<file path="config.mk">
export PLATFORM = asap7
export DESIGN_NAME = uart_io
export DESIGN_NICKNAME = d
export VERILOG_FILES = /design/src/rtl/uart_io.sv
export SDC_FILE = /design/constraint.sdc
export NUM_CORES = 1
export LEC_CHECK = 0
export BUFFER_PORTS_ARGS = -buffer_cell BUFx2_ASAP7_75t_R
export CAP_MARGIN = 20
export CORE_MARGIN = 1
export CORE_UTILIZATION = 61
export CORNER = BC
export CTS_CLUSTER_SIZE = 24
export DETAILED_ROUTE_END_ITERATION = 16
export PLACE_DENSITY = 0.9
export SLEW_MARGIN = 5
export SYNTH_ARGS = -nofsm -noshare
export SYNTH_HDL_FRONTEND = slang
export SYNTH_SLANG_ARGS = --single-unit
</file>
<file path="constraint.sdc">
# times in ps, capacitances in fF
create_clock -name clk -period 341 [get_ports clk]
set_clock_uncertainty 20 [all_clocks]
set_input_delay 17.05 -clock clk [delete_from_list [all_inputs] [get_ports clk]]
set_output_delay 17.05 -clock clk [all_outputs]
set_load 1 [all_outputs]
</file>
<file path="src/rtl/uart_io.sv">
// uart_io: 8N1 serial front end. Received bytes are strobed to the ID stage with an
// alternating operand flag; MEM-stage results are serialised with a one-deep pending buffer.
module uart_io #(
  parameter int CLK_FREQ = 50_000_000,
  parameter int BAUD     = 9600
) (
  input  logic       clk,
  input  logic       rst_n,
  input  logic       UART_RX,
  input  logic [7:0] result_data,
  input  logic       result_start,
  output logic [7:0] rx_data,
  output logic       flag,
  output logic       signal,
  output logic       UART_TX
);
  localparam int CLKS_PER_BIT = CLK_FREQ / BAUD;
  localparam int CW = $clog2(CLKS_PER_BIT);
  localparam logic [CW-1:0] BIT_LAST  = CW'(CLKS_PER_BIT - 1);
  localparam logic [CW-1:0] HALF_LAST = CW'(CLKS_PER_BIT / 2 - 1);

  typedef enum logic [2:0] {
    RX_IDLE = 3'd0, RX_START = 3'd1, RX_DATA = 3'd2, RX_STOP = 3'd3, RX_WAIT_HIGH = 3'd4
  } rx_state_t;

  typedef enum logic [1:0] {
    TX_IDLE = 2'd0, TX_START = 2'd1, TX_DATA = 2'd2, TX_STOP = 2'd3
  } tx_state_t;

  logic          r_rx_meta, r_rxs;
  rx_state_t     r_rx_state, w_rx_state_nxt;
  logic [CW-1:0] r_rx_cnt, w_rx_cnt_nxt;
  logic [2:0]    r_rx_bit, w_rx_bit_nxt;
  logic [7:0]    r_rx_shift, w_rx_shift_nxt;
  logic [7:0]    r_rx_data, w_rx_data_nxt;
  logic          r_flag, w_flag_nxt;
  logic          r_signal, w_signal_nxt;
  logic          r_op_idx, w_op_idx_nxt;

  tx_state_t     r_tx_state, w_tx_state_nxt;
  logic [CW-1:0] r_tx_cnt, w_tx_cnt_nxt;
  logic [2:0]    r_tx_bit, w_tx_bit_nxt;
  logic [7:0]    r_tx_shift, w_tx_shift_nxt;
  logic          r_pend_v, w_pend_v_nxt;
  logic [7:0]    r_pend_d, w_pend_d_nxt;
  logic          r_tx, w_tx_line;
  logic          w_tx_done;

  assign rx_data = r_rx_data;
  assign flag    = r_flag;
  assign signal  = r_signal;
  assign UART_TX = r_tx;

  // Two-flop synchroniser for the asynchronous serial input (idles high).
  always_ff @(posedge clk or negedge rst_n) begin
    if (!rst_n) begin
      r_rx_meta <= 1'b1;
      r_rxs     <= 1'b1;
    end else begin
      r_rx_meta <= UART_RX;
      r_rxs     <= r_rx_meta;
    end
  end

  // RX state and datapath registers.
  always_ff @(posedge clk or negedge rst_n) begin
    if (!rst_n) begin
      r_rx_state <= RX_IDLE;
      r_rx_cnt   <= '0;
      r_rx_bit   <= 3'd0;
      r_rx_shift <= 8'h00;
      r_rx_data  <= 8'h00;
      r_flag     <= 1'b0;
      r_signal   <= 1'b0;
      r_op_idx   <= 1'b0;
    end else begin
      r_rx_state <= w_rx_state_nxt;
      r_rx_cnt   <= w_rx_cnt_nxt;
      r_rx_bit   <= w_rx_bit_nxt;
      r_rx_shift <= w_rx_shift_nxt;
      r_rx_data  <= w_rx_data_nxt;
      r_flag     <= w_flag_nxt;
      r_signal   <= w_signal_nxt;
      r_op_idx   <= w_op_idx_nxt;
    end
  end

  // RX next-state: start bit checked at half-bit, then data and stop sampled at bit centres.
  always_comb begin
    w_rx_state_nxt = r_rx_state;
    w_rx_cnt_nxt   = r_rx_cnt;
    w_rx_bit_nxt   = r_rx_bit;
    w_rx_shift_nxt = r_rx_shift;
    w_rx_data_nxt  = r_rx_data;
    w_flag_nxt     = r_flag;
    w_signal_nxt   = 1'b0;
    w_op_idx_nxt   = r_op_idx;
    case (r_rx_state)
      RX_IDLE: begin
        if (!r_rxs) begin
          w_rx_cnt_nxt   = '0;
          w_rx_state_nxt = RX_START;
        end else begin
          w_rx_state_nxt = RX_IDLE;
        end
      end
      RX_START: begin
        if (r_rx_cnt == HALF_LAST) begin
          w_rx_cnt_nxt = '0;
          w_rx_bit_nxt = 3'd0;
          if (!r_rxs) begin
            w_rx_state_nxt = RX_DATA;
          end else begin
            w_rx_state_nxt = RX_IDLE;
          end
        end else begin
          w_rx_cnt_nxt = r_rx_cnt + CW'(1);
        end
      end
      RX_DATA: begin
        if (r_rx_cnt == BIT_LAST) begin
          w_rx_cnt_nxt   = '0;
          w_rx_shift_nxt = {r_rxs, r_rx_shift[7:1]};
          if (r_rx_bit == 3'd7) begin
            w_rx_state_nxt = RX_STOP;
          end else begin
            w_rx_bit_nxt = r_rx_bit + 3'd1;
          end
        end else begin
          w_rx_cnt_nxt = r_rx_cnt + CW'(1);
        end
      end
      RX_STOP: begin
        if (r_rx_cnt == BIT_LAST) begin
          w_rx_cnt_nxt = '0;
          if (r_rxs) begin
            w_rx_data_nxt  = r_rx_shift;
            w_flag_nxt     = r_op_idx;
            w_signal_nxt   = 1'b1;
            w_op_idx_nxt   = ~r_op_idx;
            w_rx_state_nxt = RX_IDLE;
          end else begin
            // Framing error: drop the byte and wait for the line to recover.
            w_rx_state_nxt = RX_WAIT_HIGH;
          end
        end else begin
          w_rx_cnt_nxt = r_rx_cnt + CW'(1);
        end
      end
      RX_WAIT_HIGH: begin
        if (r_rxs) begin
          w_rx_state_nxt = RX_IDLE;
        end else begin
          w_rx_state_nxt = RX_WAIT_HIGH;
        end
      end
      default: begin
        w_rx_state_nxt = RX_IDLE;
      end
    endcase
  end

  // TX state, datapath and registered line output.
  always_ff @(posedge clk or negedge rst_n) begin
    if (!rst_n) begin
      r_tx_state <= TX_IDLE;
      r_tx_cnt   <= '0;
      r_tx_bit   <= 3'd0;
      r_tx_shift <= 8'h00;
      r_pend_v   <= 1'b0;
      r_pend_d   <= 8'h00;
      r_tx       <= 1'b1;
    end else begin
      r_tx_state <= w_tx_state_nxt;
      r_tx_cnt   <= w_tx_cnt_nxt;
      r_tx_bit   <= w_tx_bit_nxt;
      r_tx_shift <= w_tx_shift_nxt;
      r_pend_v   <= w_pend_v_nxt;
      r_pend_d   <= w_pend_d_nxt;
      r_tx       <= w_tx_line;
    end
  end

  assign w_tx_done = (r_tx_cnt == BIT_LAST);

  // TX next-state; the line level is registered, so UART_TX lags the state by one clock.
  always_comb begin
    w_tx_state_nxt = r_tx_state;
    w_tx_cnt_nxt   = r_tx_cnt;
    w_tx_bit_nxt   = r_tx_bit;
    w_tx_shift_nxt = r_tx_shift;
    w_pend_v_nxt   = r_pend_v;
    w_pend_d_nxt   = r_pend_d;
    w_tx_line      = 1'b1;
    case (r_tx_state)
      TX_IDLE: begin
        w_tx_line = 1'b1;
        if (result_start) begin
          w_tx_shift_nxt = result_data;
          w_tx_cnt_nxt   = '0;
          w_tx_state_nxt = TX_START;
        end else begin
          w_tx_state_nxt = TX_IDLE;
        end
      end
      TX_START: begin
        w_tx_line = 1'b0;
        if (w_tx_done) begin
          w_tx_cnt_nxt   = '0;
          w_tx_bit_nxt   = 3'd0;
          w_tx_state_nxt = TX_DATA;
        end else begin
          w_tx_cnt_nxt = r_tx_cnt + CW'(1);
        end
      end
      TX_DATA: begin
        w_tx_line = r_tx_shift[0];
        if (w_tx_done) begin
          w_tx_cnt_nxt   = '0;
          w_tx_shift_nxt = {1'b0, r_tx_shift[7:1]};
          if (r_tx_bit == 3'd7) begin
            w_tx_state_nxt = TX_STOP;
          end else begin
            w_tx_bit_nxt = r_tx_bit + 3'd1;
          end
        end else begin
          w_tx_cnt_nxt = r_tx_cnt + CW'(1);
        end
      end
      TX_STOP: begin
        w_tx_line = 1'b1;
        if (w_tx_done) begin
          w_tx_cnt_nxt = '0;
          // A request landing on the final stop clock is newer than any pending byte.
          if (result_start) begin
            w_tx_shift_nxt = result_data;
            w_pend_v_nxt   = 1'b0;
            w_tx_state_nxt = TX_START;
          end else if (r_pend_v) begin
            w_tx_shift_nxt = r_pend_d;
            w_pend_v_nxt   = 1'b0;
            w_tx_state_nxt = TX_START;
          end else begin
            w_tx_state_nxt = TX_IDLE;
          end
        end else begin
          w_tx_cnt_nxt = r_tx_cnt + CW'(1);
        end
      end
      default: begin
        w_tx_state_nxt = TX_IDLE;
      end
    endcase
    if (result_start && (r_tx_state != TX_IDLE) && !((r_tx_state == TX_STOP) && w_tx_done)) begin
      w_pend_v_nxt = 1'b1;
      w_pend_d_nxt = result_data;
    end else begin
      w_pend_d_nxt = w_pend_d_nxt;
    end
  end

endmodule

</file>
; Word level (Yosys, flattened, before mapping)
; Index checks and enable logic that the tools add are counted.
[op_classes]
n_addsub = 4
eq_ne = 25
mux = 44
n_bitwise = 1
n_reduce_logical = 25
[op_table]
columns = operator, count
row1 = $mux W13, 5
row2 = $mux W8, 5
row3 = $pmux W13 S3, 1
row4 = $mux W3, 11
row5 = $add A13 B1 Y13 const B, 2
row6 = $eq A13 B13 Y1 const B, 2
row7 = $pmux W13 S2, 1
row8 = $ne A2 B2 Y1 const B, 12
row9 = $pmux W8 S3, 1
row10 = $reduce_and A4 Y1, 4
row11 = $pmux W3 S5, 1
row12 = $eq A13 B12 Y1 const B, 1
row13 = $pmux W3 S2, 2
row14 = $mux W1, 10
row15 = $mux W2, 5
row16 = $reduce_bool A2 Y1, 5
row17 = $eq A3 B3 Y1 const B, 3
row18 = $pmux W2 S4, 1
row19 = $add A3 B1 Y3 const B, 2
row20 = $eq A3 B2 Y1 const B, 2
row21 = $reduce_and A2 Y1, 3
row22 = $reduce_bool A3 Y1, 2
row23 = $reduce_and A5 Y1, 1
row24 = $eq A2 B2 Y1 const B, 2
row25 = 12 further kinds, 15
[totals]
ff_bits = 76
out_inout_bits = 11
elab_cells = 116

; Depth between registers and ports, before layout
; Gate-level depths: netlist of run 1.
[logic_depth]
ltp_word = 6
depth_mapped = 9
ltp_nobuf = 6

; Least setup slack after synthesis of run 1
; No wires, ideal clock.
[synth_timing]
path_kind = reg2reg
from = register r_tx_cnt[3]
to = register r_pend_d[7]
setup_ps = 14.6
arrival_ps = 213.3
required_time_ps = 306.4
path_slack_ps = 93.1
stages_incl_launch_ff = 9
path_buffers = 2
synth_period_minus_slack_ps = 247.9
path_cell_list = DFFASRHQNx1 NAND2x1 OR5x1 OR4x1 OA211x2 BUFx6f BUFx12f NOR2x1 AO21x2
[synth_via]
elab_chain_len = 4
[synth_lines]
columns = item, line_no
row1 = start: declaration, 41  ; logic [CW-1:0] r_tx_cnt, w_tx_cnt_nxt;
row2 = start signal: assignment, 175  ; r_tx_cnt <= w_tx_cnt_nxt;
row3 = $eq A13 B13 Y1, 184  ; assign w_tx_done = (r_tx_cnt == BIT_LAST);
row4 = $logic_and A1 B1 Y1, 254  ; if (result_start && (r_tx_state != TX_IDLE) && !((r_tx_state == TX_STOP) && w_tx_done)) begin
row5 = $logic_not A1 Y1, 254
row6 = $logic_and A1 B1 Y1, 254
row7 = end signal: assignment, 179  ; r_pend_d <= w_pend_d_nxt;
row8 = end: declaration, 45  ; logic [7:0] r_pend_d, w_pend_d_nxt;
; Every way passes these cells.
; A chain may end at the register's enable or synchronous reset.

; Worst setup path in the final report of run 1
[layout_timing]
from = register r_rx_cnt[4]
to = register r_op_idx
[layout_via]
elab_chain_len = 2
[layout_lines]
columns = item, line_no
row1 = start: declaration, 32  ; logic [CW-1:0] r_rx_cnt, w_rx_cnt_nxt;
row2 = start signal: assignment, 78  ; r_rx_cnt <= w_rx_cnt_nxt;
row3 = $eq A13 B13 Y1, 134  ; if (r_rx_cnt == BIT_LAST) begin
row4 = $reduce_and A3 Y1 (no source line), --
row5 = end signal: assignment, 84  ; r_op_idx <= w_op_idx_nxt;
row6 = end: declaration, 38  ; logic r_op_idx, w_op_idx_nxt;
; Every way passes these cells.

==> results of run 1 <==
## kinds of logic (layout without fill, tap and decap cells)
kind of cell	after synthesis	count (layout)	share of synthesized area, %
other	1	76	0.0740
buffers and inverters	66	135	6.41
DFF	76	76	48.7
xor gates and xnor gates	9	9	2.44
and+or+nand+nor	149	149	23.2
AOI/OAI and AO/OA	103	103	19.2
## worst min path at each step
stage	end	slack, ps	cells past startpoint
floorplan	UART_TX$_DFF_PN1_	-29	0
global placement	r_rx_meta$_DFF_PN1_	-2	1
detailed placement	r_rx_meta$_DFF_PN1_	-2	1
CTS	r_tx_cnt[12]$_DFFE_PN0P_	0.4	5
global route	r_pend_v$_DFFE_PN0P_	3	4
finish	r_pend_v$_DFFE_PN0P_	4	4
## layer usage
layer	GRT usage, %	vias to the layer above
M1	-	1596
M2	21.3	2278
M3	19.1	277
M4	2.01	23
M5	2.83	0
M6	0	0
M7	0	-
## area by class of cell
| cell class | count | area, sq um |
|---|---|---|
| flip-flops and latches | 76 | 28.8 |
| fillers | 468 | 25.4 |
| well taps | 72 | 2.10 |
| clock inverters | 4 | 0.365 |
| multi-input cells | 261 | 26.5 |
| clock buffers | 12 | 1.14 |
| repair buffers | 72 | 5.34 |
| inverters | 47 | 2.06 |
| tie cells | 76 | 3.32 |
## power by group through the flow
stage / Clock, uW / Sequential (uW) / Combinational [uW]
floorplan: 0 / 319 / 119
global placement: 0 / 322 / 133
global route: 214 / 319 / 159
CTS: 205 / 315 / 149
detailed placement: 0 / 323 / 135
finish: 203 / 315 / 151
## sequential cells by signal, summed over array words and instances, names as in the netlist
| register | count |
|---|---|
| r_rx_cnt | 13 |
| r_rx_state | 3 |
| r_rx_shift | 8 |
| r_pend_v | 1 |
| r_tx_shift | 8 |
| r_tx_bit | 3 |
| flag | 1 |
| r_tx_state | 2 |
| r_rx_bit | 3 |
| r_rx_meta | 1 |
| r_rxs | 1 |
| r_pend_d | 8 |
| UART_TX | 1 |
| signal | 1 |
| r_op_idx | 1 |
| rx_data | 8 |
| r_tx_cnt | 13 |
## cell usage in the layout, fill, tap and decap left out, types with 2 or more instances in the layout
master	instances
DFFASRHQNx1	76
TIEHIx1	76
BUFx2	76
INVx1	47
OR3x1	29
AND3x1	28
AO21x1	26
AND2x2	22
NAND2x1	20
OAI21x1	20
AOI21x1	20
OA21x2	18
NOR2x1	17
OR4x1	12
AND4x1	10
AO221x1	10
BUFx3	6
XOR2x2	5
OR2x2	4
XNOR2x2	4
NOR3x1	3
OR5x1	3
OA211x2	3
OAI22x1	2
AO21x2	2
INVx5	2
## stage by stage
stage / std cells / area, sq um / power, uW
5_1_grt: 620 / 69.6 / 691
4_1_cts: 619 / 69.5 / 669
3_5_place_dp: 560 / 64.9 / 457
6_report: 620 / 69.6 / 669
2_1_floorplan: 479 / 62.4 / 438
3_3_place_gp: 560 / 64.9 / 455
## tightest hold or removal path: stages
cell	delay, ps
BUFx2	10
BUFx2	26
AO21x1	21
OA21x2	11
==> flow_summary.toml, run 1 <==
[yosys]
yosysWarningCount = 1
synthArstFlopShare_pct = 100
synth_top_area_share_pct = 48.7
ys_seq_area_share_pct = 48.7
yosysMostFrequentCell = "DFFASRHQNx1"
yosysTopAreaCell = "DFFASRHQNx1"
synth_common_cells = "DFFASRHQNx1 (76), INVx1 (47), OR3x1 (29)"
syn_inst = 404
synth.area.top_cells = "DFFASRHQNx1 (49%), OR3x1 (4.3%), AND3x1 (4.1%)"
ys_seq_elements = 76
syn-cell-area_sq_um = 59.1
syn_area_per_cell_sq_um = 0.146
ys_types = 30
ys.flop_type = "DFFASRHQNx1"

[clock_tree]
cts_sinks = 76
clockBufferDepth = 2
post_cts.repair.setup_buffers = 0
cts-resized-gates = 0
path_clk_slew_ps = 31
cts_hold_buf = 43
htree_levels = 3
cts_root_buffer = "BUFx2"
insertion_delay_ps = 49
cts_tree = "built"
cts_buffers = 9

[drt]
dr_wl_m3_um = 522
routed-via-count = 4174
drcViolationCount = 0
routed.top_layer = "M5"
ant_nets = 0
wl_m4_um = 103
drt_wl_total_um = 998
wl_m2_um = 346
via_per_inst = 6.73
dr.pass1.iters = 4
drtIter0Drc = 119
wl_per_cell_um = 1.61

[power_and_ir_drop]
seqPwrFrac_pct = 47.1
p_leak_uw = 0.0324
vdd_drop_max_uv = 2830
sw_frac_of_total_pct = 34.5
clkPwrFrac_pct = 30.3
p_comb_share_pct = 22.6
p_int_uw = 438
p_sw_uw = 231
powerDensity_nw_per_um2 = 9610

[worst_setup_path]
crit_path_end = "r_op_idx$_DFFE_PN0P_"
required_ps = 357
crit_top_cell = "AND4x1"
crit_path_start = "r_rx_cnt[4]$_DFFE_PN0P_"
crit_slowest_cell = "DFFASRHQNx1"
end_kind = "flop"
crit_family = "simple AND/OR/NAND/NOR gates"
path_buf_inv = 1
criticalPathCategory = "reg -> reg"
arrival_ps = 295
r2r_end = "r_op_idx$_DFFE_PN0P_"
startpoint_type = "flop"
crit_cells = 5
rrSetupSlack_ps = 61
reg2reg_depth = 5
r2r_start = "r_rx_cnt[4]$_DFFE_PN0P_"
crit_chain = "INVx1 > AND4x1 > AND4x1 > NAND2x1 > XOR2x2"
cp_slowest_stage_delay_ps = 60
cp_max_fo = 15

[cells_and_area]
nets = 555
area_growth_pct = 17.7
n_antenna_cell = 0
finalCoreUtilization_pct = 73.3
drive_gt1_share_pct = 26.8

[die]
die_w_um = 11.8
die_h_um = 11.8
ios = 23
initial_core_util_pct = 62.2
rows = 36
core_area_sq_um = 95.0
die_area_sq_um = 140

[sta]
clock.fmax_mhz = 3580
hold_viol = 0
hold-worst-slack_ps = 4.28
fin_crit_ps = 280
setup_tns_ps = 0
finalCritPeriodShare_pct = 82.0
setup_ws_ps = 61.4
worst_pin_slew_ps = 101
maxSlewViolCount = 0
relSlewSlack_pct = 68.5
rsz0062_at_grt = "no"
setup_viol = 0

[global_route]
grtUsageTotal_pct = 9.24
grt-ovfl-total = 0
grt_pass1_vias = 3831
grt_max_degree = 30
grt_pass1_wl_mm = 1.69

[place]
dp_slack_ps = 68.9
port_buffers = 22
hpwl_um = 681
routabilityCongestion = 0.538

[worst_hold_path]
hold_start = "result_start"
hold_path_class = "in -> reg"

[outcome]
status = "finished, final reports clean"

[flow_run]
cap_violations = 0
Power figures use the tool's default switching activity.
==> run 2, diff against run 1 <==
Clock period 341 ps to 280 ps, I/O delays scaled along.
==> flow_summary.toml, run 2 (synthesized netlist as in run 1, its figures left out) <==
[clock_tree]
cts_root_buffer = "BUFx2"
htree_levels = 3
path_clk_slew_ps = 31
cts-resized-gates = 0
clockBufferDepth = 2
cts_buffers = 9
post_cts.repair.setup_buffers = 0
cts_sinks = 76
insertion_delay_ps = 49
cts_tree = "built"

[worst_setup_path]
crit_slowest_cell = "DFFASRHQNx1"
path_buf_inv = 2
required_ps = 294
crit_family = "simple AND/OR/NAND/NOR gates"
end_kind = "flop"
r2r_start = "r_tx_cnt[9]$_DFFE_PN0P_"
arrival_ps = 282
crit_path_start = "r_tx_cnt[9]$_DFFE_PN0P_"
criticalPathCategory = "reg -> reg"
startpoint_type = "flop"
cp_max_fo = 16
crit_chain = "INVx1 > OR5x1 > OR4x1 > OA211x2 > NOR2x1 > AO21x1 > BUFx2"
cp_slowest_stage_delay_ps = 52

[die]
die_h_um = 11.8
core_area_sq_um = 95.0
initial_core_util_pct = 62.2
ios = 23
rows = 36
die_area_sq_um = 140
die_w_um = 11.8

[drt]
drt_wl_total_mm = 1.06
drtIter0Drc = 126
wl_m2_um = 371
dr.pass1.iters = 4
ant_nets = 0
routed-via-count = 4302
routed.top_layer = "M5"
via_per_inst = 6.82
wl_per_cell_um = 1.68
dr_wl_m3_um = 546
wl_m4_um = 114
drcViolationCount = 0

[sta]
relSlewSlack_pct = 61.2
fin_crit_ps = 268
rsz0062_at_grt = "no"
finalCritPeriodShare_pct = 95.6
setup_ws_ps = 12.4
maxSlewViolCount = 0
worst_pin_slew_ps = 124
setup_viol = 0
clock.fmax_mhz = 3740
setup_tns_ps = 0
hold_viol = 0

[power_and_ir_drop]
power.total_uw = 845
vdd_drop_max_uv = 5390
p_leak_uw = 0.0337
powerDensity_nw_per_um2 = 12000

[flow_run]
cap_violations = 0

[global_route]
grtUsageTotal_pct = 9.81
grt_pass1_wl_mm = 1.79
grt_max_degree = 35
grt_pass1_vias = 3967
grt-ovfl-total = 0

[worst_hold_path]
hold_path_class = "in -> async"

[cells_and_area]
final_cells = 631
fillCellCount = 469
n_antenna_cell = 0
seqCellArea_sq_um = 28.8
drive_gt1_share_pct = 28.3
nets = 566
area_growth_pct = 19.5
mostFrequentLayoutCells = "BUFx2 (78), DFFASRHQNx1 (76), TIEHIx1 (76), INVx1 (47), OR3x1 (29)"
mostFrequentLayoutCell = "BUFx2"
multiInputGateArea_sq_um = 26.5
top_regs = "r_rx_cnt (13), r_tx_cnt (13)"

[place]
dp_slack_ps = 27.2
port_buffers = 22
dp_cells = 569
hpwl_um = 717
routabilityCongestion = 0.542

[outcome]
status = "finished, final reports clean"
-- run 2: cell count changes in the layout (fill, tap and decap cells not counted), sizes merged --
cell,change
BUF,+11
-- run 2: worst paths after layout --
kind | end | slack [ps] | cells past startpoint
hold reg to reg | r_rxs$_DFF_PN1_ | 12 | 1
setup / recovery | r_pend_d[5]$_DFFE_PN0P_ | 12 | 7
min in group clk | r_pend_d[3]$_DFFE_PN0P_ | 4 | 6
hold / removal | r_pend_d[0]$_DFFE_PN0P_ | 1 | 6
setup reg to reg | r_pend_d[5]$_DFFE_PN0P_ | 12 | 7
max in group asynchronous | UART_TX$_DFF_PN1_ | 171 | 5
-- run 2: timing repair --
| action | 4_1_cts | 5_1_grt |
|---|---|---|
| hold endpoints to repair | 58 | 0 |
| setup endpoints to repair | 0 | 0 |
| hold buffers | 46 | 0 |
-- run 2: per-layer routing --
layer	global-route usage [%]	up-vias
M7	0	-
M6	0	0
M5	3.01	0
M4	2.18	28
M3	19.9	297
M2	23.2	2359
M1	-	1618
-- run 2: area by class of cell --
type                            instances  share of cell area (%)
Inverter                               47                    2.91
Clock buffer                           12                    1.69
Tie cell                               76                    4.70
Multi-Input combinational cell        261                    37.5
Sequential cell                        76                    40.8
Timing Repair Buffer                   83                    8.95
Tap cell                               72                    2.97
Clock inverter                          4                   0.516
-- run 2: power by group --
part | switching, uW | internal (uW)
Sequential | 37.3 | 337
Combinational | 101 | 110
Clock | 153 | 106
-- run 2: through the flow --
| step | instance area [sq um] | util [%] | hold slack (ps) |
|---|---|---|---|
| 6_report | 70.7 | 74.4 | 1.48 |
| 5_1_grt | 70.7 | 74.4 | 1.69 |
| 4_1_cts | 70.7 | 74.4 | 1.95 |
| 3_5_place_dp | 65.8 | 69.2 | -4.86 |
| 3_3_place_gp | 65.8 | 69.2 | -4.87 |
| 2_1_floorplan | 62.4 | - | -31.8 |
-- run 2: tightest hold or removal path, cell delays in order --
cell and delay, ps:
BUFx2 10, BUFx2 12, BUFx2 11, BUFx2 12
BUFx2 15, BUFx6f 21
==> run 3, diff against run 2 <==
==> constraint.sdc (replaced) <==
# times in ps, capacitances in fF
create_clock -name clk -period 280 [get_ports clk]
set_clock_uncertainty 20 [all_clocks]
set_input_delay 28 -clock clk [delete_from_list [all_inputs] [get_ports clk]]
set_output_delay 28 -clock clk [all_outputs]
set_load 1 [all_outputs]
==> flow_summary.toml, run 3 (synthesized netlist as in run 1, its figures left out) <==
[power_and_ir_drop]
seqPwrFrac_pct = 45.9
p_comb_share_pct = 25.2
power.total_uw = 818
powerDensity_nw_per_um2 = 11700
p_sw_uw = 291
vdd_drop_max_uv = 4470
clkPwrFrac_pct = 28.9
p_int_uw = 527
p_leak_uw = 0.0330
sw_frac_of_total_pct = 35.5

[die]
rows = 36
initial_core_util_pct = 62.2
core_area_sq_um = 95.0
die_area_sq_um = 140
die_h_um = 11.8
ios = 23
die_w_um = 11.8

[clock_tree]
path_clk_slew_ps = 30
cts-resized-gates = 0
cts_buffers = 9
post_cts.repair.setup_buffers = 0
htree_levels = 3
cts_sinks = 76
cts_tree = "built"
insertion_delay_ps = 48
cts_hold_buf = 34
clockBufferDepth = 2
cts_root_buffer = "BUFx2"

[place]
routabilityCongestion = 0.511
hpwl_um = 708
port_buffers = 22
dp_cells = 569

[sta]
rsz0062_at_grt = "no"
worst_pin_slew_ps = 117
finalCritPeriodShare_pct = 96.0
relSlewSlack_pct = 63.6
fin_crit_ps = 269
hold_viol = 0
clock.fmax_mhz = 3720
setup_tns_ps = 0
maxSlewViolCount = 0
setup_viol = 0

[drt]
dr_wl_m3_um = 538
wl_m4_um = 117
drt_wl_total_mm = 1.04
routed-via-count = 4208
via_per_inst = 6.79
drcViolationCount = 0
ant_nets = 0
wl_per_cell_um = 1.68
drtIter0Drc = 158
wl_m2_um = 361
dr.pass1.iters = 2

[global_route]
grt-ovfl-total = 0
grt_pass1_vias = 3921
grtUsageTotal_pct = 9.75
grt_pass1_wl_mm = 1.79
grt_max_degree = 34

[worst_setup_path]
arrival_ps = 284
end_kind = "flop"
startpoint_type = "flop"
crit_slowest_cell = "DFFASRHQNx1"
criticalPathCategory = "reg -> reg"
required_ps = 295
cp_max_fo = 16
cp_slowest_stage_delay_ps = 59
crit_chain = "INVx1 > OR5x1 > OR4x1 > OA211x2 > NOR2x1 > AO21x2 > BUFx2"

[cells_and_area]
nets = 555
area_growth_pct = 17.9
fillCellCount = 476
drive_gt1_share_pct = 26.8
top_regs = "r_rx_cnt (13), r_tx_cnt (13)"
final_cells = 620
mostFrequentLayoutCells = "DFFASRHQNx1 (76), TIEHIx1 (76), BUFx2 (67), INVx1 (47), OR3x1 (29)"
n_antenna_cell = 0

[worst_hold_path]
hold_path_class = "in -> async"

[flow_run]
cap_violations = 0

[outcome]
status = "finished, final reports clean"
[run 3: cell types whose count changed in the layout (fill, tap and decap cells not counted)]
cell    delta
BUFx2     -11
INVx4      +3
INVx5      -2
BUFx12     -1
[run 3: worst max-delay path: cells and delay by family (launching register included)]
kind	cells	cell delay (ps)
simple gates	3	89
flops	1	59
compound gates	2	60
buf+inv	2	26
[run 3: per-layer routing]
layer | GRT usage, % | up-vias | part of all wire, %
M1 | - | 1596 | -
M5 | 2.71 | 0 | 2.2
M6 | 0 | 0 | 0
M2 | 23.0 | 2288 | 35
M3 | 20.1 | 302 | 52
M7 | 0 | - | 0
M4 | 1.98 | 22 | 11
[run 3: through the flow]
step	setup slack [ps]	util, %	hold WS (ps)	cell area (sq um)
after global placement	34.1	69.2	9.11	65.8
after CTS	15.4	73.3	0.487	69.6
after detailed placement	25.3	69.2	9.20	65.8
after global routing	5.19	73.4	0.869	69.7
final	11.1	73.4	3.38	69.7
after floorplan	32.1	-	-17.8	62.4
[run 3: path summary, 6_finish.rpt]
path                                        endpoint  slack (ps)                     from  cells past startpoint
max                          r_pend_d[6]$_DFFE_PN0P_          11  r_tx_cnt[8]$_DFFE_PN0P_                      7
min                        r_rx_shift[0]$_DFFE_PN0P_           3                    rst_n                      5
max reg2reg                  r_pend_d[6]$_DFFE_PN0P_          11  r_tx_cnt[8]$_DFFE_PN0P_                      7
min reg2reg                          r_rxs$_DFF_PN1_          12      r_rx_meta$_DFF_PN1_                      1
max in group asynchronous  r_tx_shift[6]$_DFFE_PN0P_         182                    rst_n                      5
min in group clk                 r_rx_meta$_DFF_PN1_           4                  UART_RX                      5
[run 3: power groups by stage]
stage / clock (uW) / combinational, uW / sequential [uW]
floorplan: 0 / 145 / 388
global placement: 0 / 185 / 382
detailed placement: 0 / 188 / 383
CTS: 236 / 204 / 374
global route: 252 / 215 / 377
finish: 237 / 206 / 375
[run 3: area by class of cell]
cell class	instances	area [sq um]	share of cell area, %
sequential	76	28.8	41.3
tie	76	3.32	4.77
timing repair buffer	72	5.53	7.93
tap	72	2.10	3.01
inverter	47	2.06	2.95
clock buffer	11	0.962	1.38
multi-input combinational	261	26.5	38.0
clock inverter	5	0.423	0.607
